### config.mk
export PLATFORM = asap7
export DESIGN_NAME = apb_master_arb6
export DESIGN_NICKNAME = d
export VERILOG_FILES = /design/src/rtl/apb_master_arb6.sv
export SDC_FILE = /design/constraint.sdc
export NUM_CORES = 1
export LEC_CHECK = 0
export CORE_MARGIN = 1
export CORE_UTILIZATION = 60
export CORNER = TC
export CTS_BUF_LIST = BUFx8_ASAP7_75t_R
export DETAILED_ROUTE_END_ITERATION = 10
export DONT_BUFFER_PORTS = 1
export PLACE_DENSITY = 0.77
export SKIP_CTS_REPAIR_TIMING = 1
export SYNTH_ARGS = -nofsm -noshare
export SYNTH_HDL_FRONTEND = slang
export SYNTH_SLANG_ARGS = --single-unit
### constraint.sdc
# times in ps, capacitances in fF
create_clock -name pclock6 -period 720 [get_ports pclock6]
set_input_delay 36 -clock pclock6 [delete_from_list [all_inputs] [get_ports pclock6]]
set_output_delay 36 -clock pclock6 [all_outputs]
set_load 0.5 [all_outputs]
### src/rtl/apb_master_arb6.sv
// APB master shared by NUM_REQ6 requesters: round-robin grant, SETUP/ACCESS sequencing, wait states, error and timeout.
// Accept to response is 3 cycles with zero wait states. req_ready6 is offered only while IDLE.
module apb_master_arb6 #(
  parameter int NUM_REQ6     = 4,
  parameter int PADDR_WIDTH6 = 32,
  parameter int PDATA_WIDTH6 = 32,
  parameter int SEL_LSB6     = 28,
  parameter int TIMEOUT6     = 16
) (
  input  logic                             pclock6,
  input  logic                             preset6,
  input  logic [NUM_REQ6-1:0]              req_valid6,
  output logic [NUM_REQ6-1:0]              req_ready6,
  input  logic [NUM_REQ6-1:0]              req_write6,
  input  logic [NUM_REQ6*PADDR_WIDTH6-1:0] req_addr6,
  input  logic [NUM_REQ6*PDATA_WIDTH6-1:0] req_wdata6,
  output logic [NUM_REQ6-1:0]              rsp_valid6,
  output logic [PDATA_WIDTH6-1:0]          rsp_rdata6,
  output logic                             rsp_err6,
  output logic [PADDR_WIDTH6-1:0]          paddr6,
  output logic                             prwd6,
  output logic [PDATA_WIDTH6-1:0]          pwdata6,
  output logic [15:0]                      psel6,
  output logic                             penable6,
  input  logic [PDATA_WIDTH6-1:0]          prdata6,
  input  logic                             pready6,
  input  logic                             pslverr6
);

  localparam int PW = $clog2(NUM_REQ6);
  localparam int CW = $clog2(TIMEOUT6);

  typedef enum logic [1:0] {IDLE, SETUP, ACCESS} state_t;

  state_t            state, state_nxt;
  logic [PW-1:0]     ptr, win, gnt;
  logic [PW:0]       sum;
  logic              found;
  logic [CW-1:0]     cnt;
  logic              accept, done_ok, done_to, done;

  logic [PADDR_WIDTH6-1:0] addr_a  [NUM_REQ6];
  logic [PDATA_WIDTH6-1:0] wdata_a [NUM_REQ6];

  for (genvar i = 0; i < NUM_REQ6; i++) begin : g_unpack
    assign addr_a[i]  = req_addr6[i*PADDR_WIDTH6 +: PADDR_WIDTH6];
    assign wdata_a[i] = req_wdata6[i*PDATA_WIDTH6 +: PDATA_WIDTH6];
  end

  // Round-robin search starts just after the last granted requester.
  always_comb begin
    found = 1'b0;
    win   = '0;
    sum   = '0;
    for (int k = 1; k <= NUM_REQ6; k++) begin
      sum = {1'b0, ptr} + (PW+1)'(k);
      if (sum >= (PW+1)'(NUM_REQ6)) sum = sum - (PW+1)'(NUM_REQ6);
      if (!found && req_valid6[sum[PW-1:0]]) begin
        found = 1'b1;
        win   = sum[PW-1:0];
      end
    end
  end

  always_ff @(posedge pclock6) begin
    if (!preset6) state <= IDLE;
    else          state <= state_nxt;
  end

  always_comb begin
    state_nxt = state;
    case (state)
      IDLE:    if (accept) state_nxt = SETUP;
      SETUP:   state_nxt = ACCESS;
      ACCESS:  if (done) state_nxt = IDLE;
      default: state_nxt = IDLE;
    endcase
  end

  // pready6 wins over the timeout when both land in the same cycle.
  always_comb begin
    req_ready6 = '0;
    if (state == IDLE && found) req_ready6[win] = 1'b1;
    accept  = (state == IDLE) && found;
    done_ok = (state == ACCESS) && pready6;
    done_to = (state == ACCESS) && !pready6 && (cnt == CW'(TIMEOUT6-1));
    done    = done_ok || done_to;
  end

  always_ff @(posedge pclock6) begin
    if (!preset6) begin
      ptr        <= PW'(NUM_REQ6-1);
      gnt        <= '0;
      cnt        <= '0;
      paddr6     <= '0;
      pwdata6    <= '0;
      prwd6      <= 1'b0;
      psel6      <= '0;
      penable6   <= 1'b0;
      rsp_valid6 <= '0;
      rsp_rdata6 <= '0;
      rsp_err6   <= 1'b0;
    end else begin
      rsp_valid6 <= '0;
      if (accept) begin
        gnt    <= win;
        ptr    <= win;
        paddr6 <= addr_a[win];
        prwd6  <= req_write6[win];
        if (req_write6[win]) pwdata6 <= wdata_a[win];
        psel6  <= 16'd1 << addr_a[win][SEL_LSB6 +: 4];
      end
      if (state == SETUP) penable6 <= 1'b1;
      if (state == ACCESS) begin
        if (done) begin
          psel6           <= '0;
          penable6        <= 1'b0;
          cnt             <= '0;
          rsp_valid6[gnt] <= 1'b1;
          rsp_rdata6      <= (done_ok && !prwd6) ? prdata6 : '0;
          rsp_err6        <= done_ok ? pslverr6 : 1'b1;
        end else begin
          cnt <= cnt + CW'(1);
        end
      end
    end
  end

endmodule

# --- Word level (Yosys, flattened, before mapping) ---
# Index checks and enable logic that the tools add are counted.
classes:
  addsub: 9
  magnitude_cmp: 13
  n_eq_ne: 5
  shift: 1
  mux: 45
  bitwise: 1
  n_reduce_logical: 21
op_table:
  columns: ["operator", "n"]
  rows:
  - ["2-to-1 mux 32 bit", 5]
  - ["binary-select mux 32 bit (select 2 bit)", 2]
  - ["2-to-1 mux 16 bit", 3]
  - ["2-to-1 mux 2 bit", 10]
  - ["less-than comparator 2 x 3 -> 1 bit, second input constant", 6]
  - ["left shift 1 x 4 -> 16 bit, first input constant", 1]
  - [">= comparator 3 bit, second input constant", 5]
  - ["2-to-1 mux 1 bit", 15]
  - ["binary-select mux 1 bit (select 2 bit)", 5]
  - ["logical AND 1 bit", 10]
  - ["2-to-1 mux 4 bit", 2]
  - ["subtractor 2 x 1 -> 2 bit, second input constant", 4]
  - ["adder 2 x 2 -> 3 bit, second input constant", 2]
  - ["one-hot mux 2 bit (3 select lines)", 1]
  - ["AND reduction 2 bit", 3]
  - ["zero test 1 bit", 5]
  - ["adder 4 x 1 -> 4 bit, second input constant", 1]
  - ["demux 1 bit (select 2 bit)", 2]
  - ["equality test 4 bit, second input constant", 1]
  - [">= comparator 2 x 1 -> 1 bit, second input constant", 2]
  - ["!= test 2 bit, second input constant", 2]
  - ["adder 2 x 1 -> 3 bit, second input constant", 1]
  - ["adder 2 x 3 -> 3 bit, second input constant", 1]
  - ["inverter 2 -> 3 bit", 1]
  - ["other kinds (5)", 5]
totals:
  reg_bits: 129
  in_bits: 300
  out_inout_bits: 123
  word_cells: 107

# --- Longest topological paths before layout ---
logic_depth:
  word_depth: 23
  ltp_mapped: 11

# --- Worst setup path after synthesis ---
# No wires, ideal clock.
synth_timing:
  path_type: "flip-flop to flip-flop"
  startpoint: "reg ptr[0]"
  endpoint: "reg pwdata6[0]"
  arrival_ps: 314.9
  t_required_ps: 702.0
  path_slack_ps: 387.1
  path_stages_with_launch: 11
  path_cell_list: "DFFHQNx1 -> AND2x2 -> OR3x1 -> BUFx6f -> NAND2x2 -> BUFx3 -> BUFx2 -> AO21x1 -> OR2x2 -> OA211x2 -> OA21x2"
synth_via:
  elab_chain_cells: 19
  elab_cells_between_ends: 46
  cone_classes: "add/sub: 8; order compare: 4; mux: 25; bitwise: 1; reduce/logical: 8"
synth_lines:
  columns: ["item", "line_no", "rtl"]
  rows:
  - ["start: declaration", "36", "logic [PW-1:0] ptr, win, gnt;"]
  - ["start signal: assignment", "92", "ptr <= PW'(NUM_REQ6-1);"]
  - ["start signal: assignment", "107", "ptr <= win;"]
  - ["adder 2 x 1 -> 3 bit", "56", "sum = {1'b0, ptr} + (PW+1)'(k);"]
  - [">= comparator 3 bit / subtractor 2 x 1 -> 2 bit (equally long branches)", "57", "if (sum >= (PW+1)'(NUM_REQ6)) sum = sum - (PW+1)'(NUM_REQ6);"]
  - ["2-to-1 mux 2 bit", "57", null]
  - ["binary-select mux 1 bit (select 2 bit)", "58", "if (!found && req_valid6[sum[PW-1:0]]) begin"]
  - ["2-to-1 mux 1 bit (not written as such)", "58", null]
  - ["2-to-1 mux 1 bit", "58", null]
  - ["zero test 1 bit", "58", null]
  - ["logical AND 1 bit", "58", null]
  - ["[... 2 more ...]", null, null]
  - ["logical AND 1 bit", "58", null]
  - ["2-to-1 mux 1 bit", "58", null]
  - ["zero test 1 bit", "58", null]
  - ["logical AND 1 bit", "58", null]
  - ["2-to-1 mux 2 bit", "58", null]
  - ["inverter 2 -> 3 bit (not written as such)", "110", "if (req_write6[win]) pwdata6 <= wdata_a[win];"]
  - ["binary-select mux 32 bit (select 2 bit)", "110", null]
  - ["2-to-1 mux 32 bit (not written as such) (2 in series)", "110", null]
  - ["end signal: assignment", "110", null]
  - ["end: declaration", "22", "output logic [PDATA_WIDTH6-1:0] pwdata6,"]
# Parallel ways exist; a longest one is shown, timed or not. The select of a mux whose other input is x is not followed.
# A chain may end at the register's enable or synchronous reset.

# --- Final worst setup path ---
layout_timing:
  startpoint: "reg ptr[0]"
  endpoint: "reg paddr6[7]"
layout_via:
  elab_chain_cells: 19
  elab_cells_between_ends: 43
  cone_classes: "add/sub: 8; order compare: 4; mux: 23; bitwise: 1; reduce/logical: 7"
layout_lines:
  columns: ["item", "line_no", "rtl"]
  rows:
  - ["adder 2 x 1 -> 3 bit", "56", null]
  - [">= comparator 3 bit / subtractor 2 x 1 -> 2 bit (equally long branches)", "57", null]
  - ["2-to-1 mux 2 bit", "57", null]
  - ["binary-select mux 1 bit (select 2 bit)", "58", null]
  - ["2-to-1 mux 1 bit (not written as such)", "58", null]
  - ["2-to-1 mux 1 bit", "58", null]
  - ["zero test 1 bit", "58", null]
  - ["logical AND 1 bit", "58", null]
  - ["[... 2 more ...]", null, null]
  - ["logical AND 1 bit", "58", null]
  - ["2-to-1 mux 1 bit", "58", null]
  - ["zero test 1 bit", "58", null]
  - ["logical AND 1 bit", "58", null]
  - ["2-to-1 mux 2 bit", "58", null]
  - ["inverter 2 -> 3 bit (not written as such)", "108", "paddr6 <= addr_a[win];"]
  - ["binary-select mux 32 bit (select 2 bit)", "108", null]
  - ["2-to-1 mux 32 bit (not written as such) (2 in series)", "108", null]
  - ["end signal: assignment", "108", null]
  - ["end: declaration", "20", "output logic [PADDR_WIDTH6-1:0] paddr6,"]
# Parallel ways exist; a longest one is shown, timed or not. The select of a mux whose other input is x is not followed.

==> metrics <==
status=finished clean; ant diodes=0; largest net degree at the start of global routing=112; htree depth=4; FMAX=1960 MHz; Comb power frac=36.4%; sw power=0.242 mW; grt ovf=0; vias in the first global route=8011; unrepaired setup endpoints after global routing=no; CP required=770 ps; worst reg2reg path endpoint=paddr6[7]$_SDFFE_PN0P_; antenna-violating nets left=0; Synth area leaders=DFFHQNx1 33%, AO21x1 10%, AND3x1 6.7%, AND2x2 6.1%, AO32x1 5.2%; mapped cell area=113 um2; post-synthesis sequential area ratio=33.3%; DR WL/cell=2.71 um; Worst slew margin=29.2%; Startpoint Class=register; Clock transition at path regs=17 ps; Pint=0.478 mW; Final Hold Fails=0; Worst Hold End=psel6[7]$_SDFF_PN0_; die width=15.7 um; syn avg cell area=0.115 um2; Sink Count=129; Critical-path top delay cell=AND3x1; WL M2=971 um; io pins=423; Synth Net Count=1279; root buf cell=BUFx8; reg2reg start=ptr[0]$_SDFFE_PN1P_; Sequential Power Share=38.0%; M3 WL post-DR=1230 um; Synth top area share=33.3%; number of max-cap violations=0; Setup Viol. Count Final=0; hold path cells=2; Core ar.=184 um2; Num CTS Buffers=17; count of cell types in the netlist=30; Starting DRT DRC Count=227; Synth async-reset ratio=0%; top cells by count, synth=132 x AO21x1, 130 x INVx1, 129 x DFFHQNx1; CTS tree=built; Yosys top cell by area=DFFHQNx1; crit-path cells=AND2x2, OR3x1, NAND2x2, BUFx3, AND3x1, AO22x1; routability congestion estimate=0.579; DRT Pass-1 Iters=5; vias post-DR=9258; DRC Markers=0; critical path class=register to register; Die Ht=15.7 um; Peak VDD IR=0.00183 V; worst-skew pair later-pin latency=63 ps; CP Launch Point=ptr[0]$_SDFFE_PN1P_; Pleak=103 nW; WP data arrival=560 ps; period utilization=70.8%; P per Cell Area=5940 mW/mm2; Setup Total Neg Slack=0 ps; Util after Layout=65.7%; num rows=50; Clock Skews=4.11 ps; Period minus WS final=510 ps; Synth Warn #=1; Critical Path Max Stage Delay=93 ps; Tightest Pin Transition=227 ps; Register-to-Register Path Depth=6; Worst Hold Class=primary input to register; Area Overhead vs Synth=7.39%; Most used DFF post-synth=DFFHQNx1; post-synthesis cell count=979; r2r setup slk=210 ps; most common cell in the synthesized netlist=AO21x1; Initial Util=61.2%; Routed Wire Length=3050 um; share of cells above drive strength 1=34.0%; #FFs+latches synth=129; max-slew violations=0; M4 wire len=535 um; die area=247 um2; nets@finish=1311; post-DP HPWL=2150 um; critical path peak fanout=74; clock network power share=25.6%; Via density=8.24; Hold Crit Start=preset6; crit path capture type=register; Max Used Layer=M5; IO Port Bufs=0; gr usage total=13.2%; sw frac=33.6%; global-route wire length before repair=4130 um; CTS Buffer Depth=2
==> registers in the layout, summed over array words and instances, names as in the netlist, 2 cells and up <==
| signal | cells |
|---|---|
| paddr6 | 32 |
| pwdata6 | 32 |
| rsp_rdata6 | 32 |
| psel6 | 16 |
| cnt | 4 |
| rsp_valid6 | 4 |
| gnt | 2 |
| ptr | 2 |
| state | 2 |
==> layout by cell type (no fill, tap or decap), types with 2 or more instances in the layout <==
master / n
AO22x1: 36
BUFx8: 17
NOR2x1: 40
OR4x1: 3
AND3x1: 87
AO221x1: 7
AOI21x1: 10
OR2x2: 36
XOR2x2: 2
NAND2x1: 19
DFFHQNx1: 129
BUFx3: 7
AND3x2: 2
INVx2: 2
AOI22x1: 2
NOR2x2: 2
AO32x1: 50
OR3x1: 12
BUFx2: 93
CKINVDCx5p33: 2
AND2x2: 79
INVx3: 3
OAI21x1: 4
OA21x2: 53
INVx1: 131
OA211x2: 41
AOI211x1: 5
INVx4: 3
AND4x1: 4
INVx6: 2
NOR3x1: 6
AO21x1: 131
==> worst max path at each step <==
stage	depth (start not counted)	end
2_1_floorplan	10	pwdata6[0]$_SDFFE_PN0P_
3_3_place_gp	6	paddr6[11]$_SDFFE_PN0P_
3_5_place_dp	6	paddr6[7]$_SDFFE_PN0P_
4_1_cts	8	pwdata6[3]$_SDFFE_PN0P_
5_1_grt	6	paddr6[7]$_SDFFE_PN0P_
6_report	6	paddr6[7]$_SDFFE_PN0P_
==> power groups by stage <==
| stage | combinational, mW | sequential [mW] | clock [mW] |
|---|---|---|---|
| floorplan | 0.244 | 0.279 | 0 |
| global placement | 0.249 | 0.281 | 0 |
| detailed placement | 0.251 | 0.281 | 0 |
| CTS | 0.251 | 0.274 | 0.186 |
| global route | 0.275 | 0.275 | 0.192 |
| finish | 0.262 | 0.273 | 0.185 |
==> layer usage <==
| metal | GRT usage [%] | up-vias |
|---|---|---|
| M4 | 8.45 | 284 |
| M2 | 27.9 | 4585 |
| M7 | 0 | - |
| M3 | 21.7 | 935 |
| M1 | - | 3454 |
| M6 | 0 | 0 |
| M5 | 8.17 | 0 |
==> kinds of logic (layout without fill, tap and decap cells) <==
| logic type | count (synthesis) | count (layout) | synth area share [%] |
|---|---|---|---|
| DFF | 129 | 129 | 33.3 |
| AOI/OAI and AO/OA | 340 | 340 | 32.0 |
| buffers and inverters | 217 | 262 | 11.2 |
| and+or+nand+nor | 291 | 291 | 23.2 |
| xor gates and xnor gates | 2 | 2 | 0.284 |
==> area by class of cell <==
cell class,count,area (um2)
clock buffer,17,2.97
clock inverter,15,1.97
fill,978,63.2
inverter,130,5.69
multi-input combinational,633,62.7
sequential,129,37.6
tap,100,2.92
timing repair buffer,100,7.39
==> metrics by stage <==
stage	power, mW	instances	setup slack, ps	cell area (um2)	hold WS (ps)
finish	0.720	1124	210	121	4.67
CTS	0.710	1031	244	114	-26.1
detailed placement	0.531	999	243	109	43.3
global placement	0.530	999	250	109	43.1
floorplan	0.522	979	387	113	43.0
global route	0.742	1124	203	121	2.39
==> worst max-delay path: cells and delay by family (launching register included) <==
kind	cells	cell delay (ps)
DFF	1	72
and+or+nand+nor	4	259
AOI/OAI and AO/OA	1	43
buffers and inverters	1	71
(Power assumes the default switching activity.)
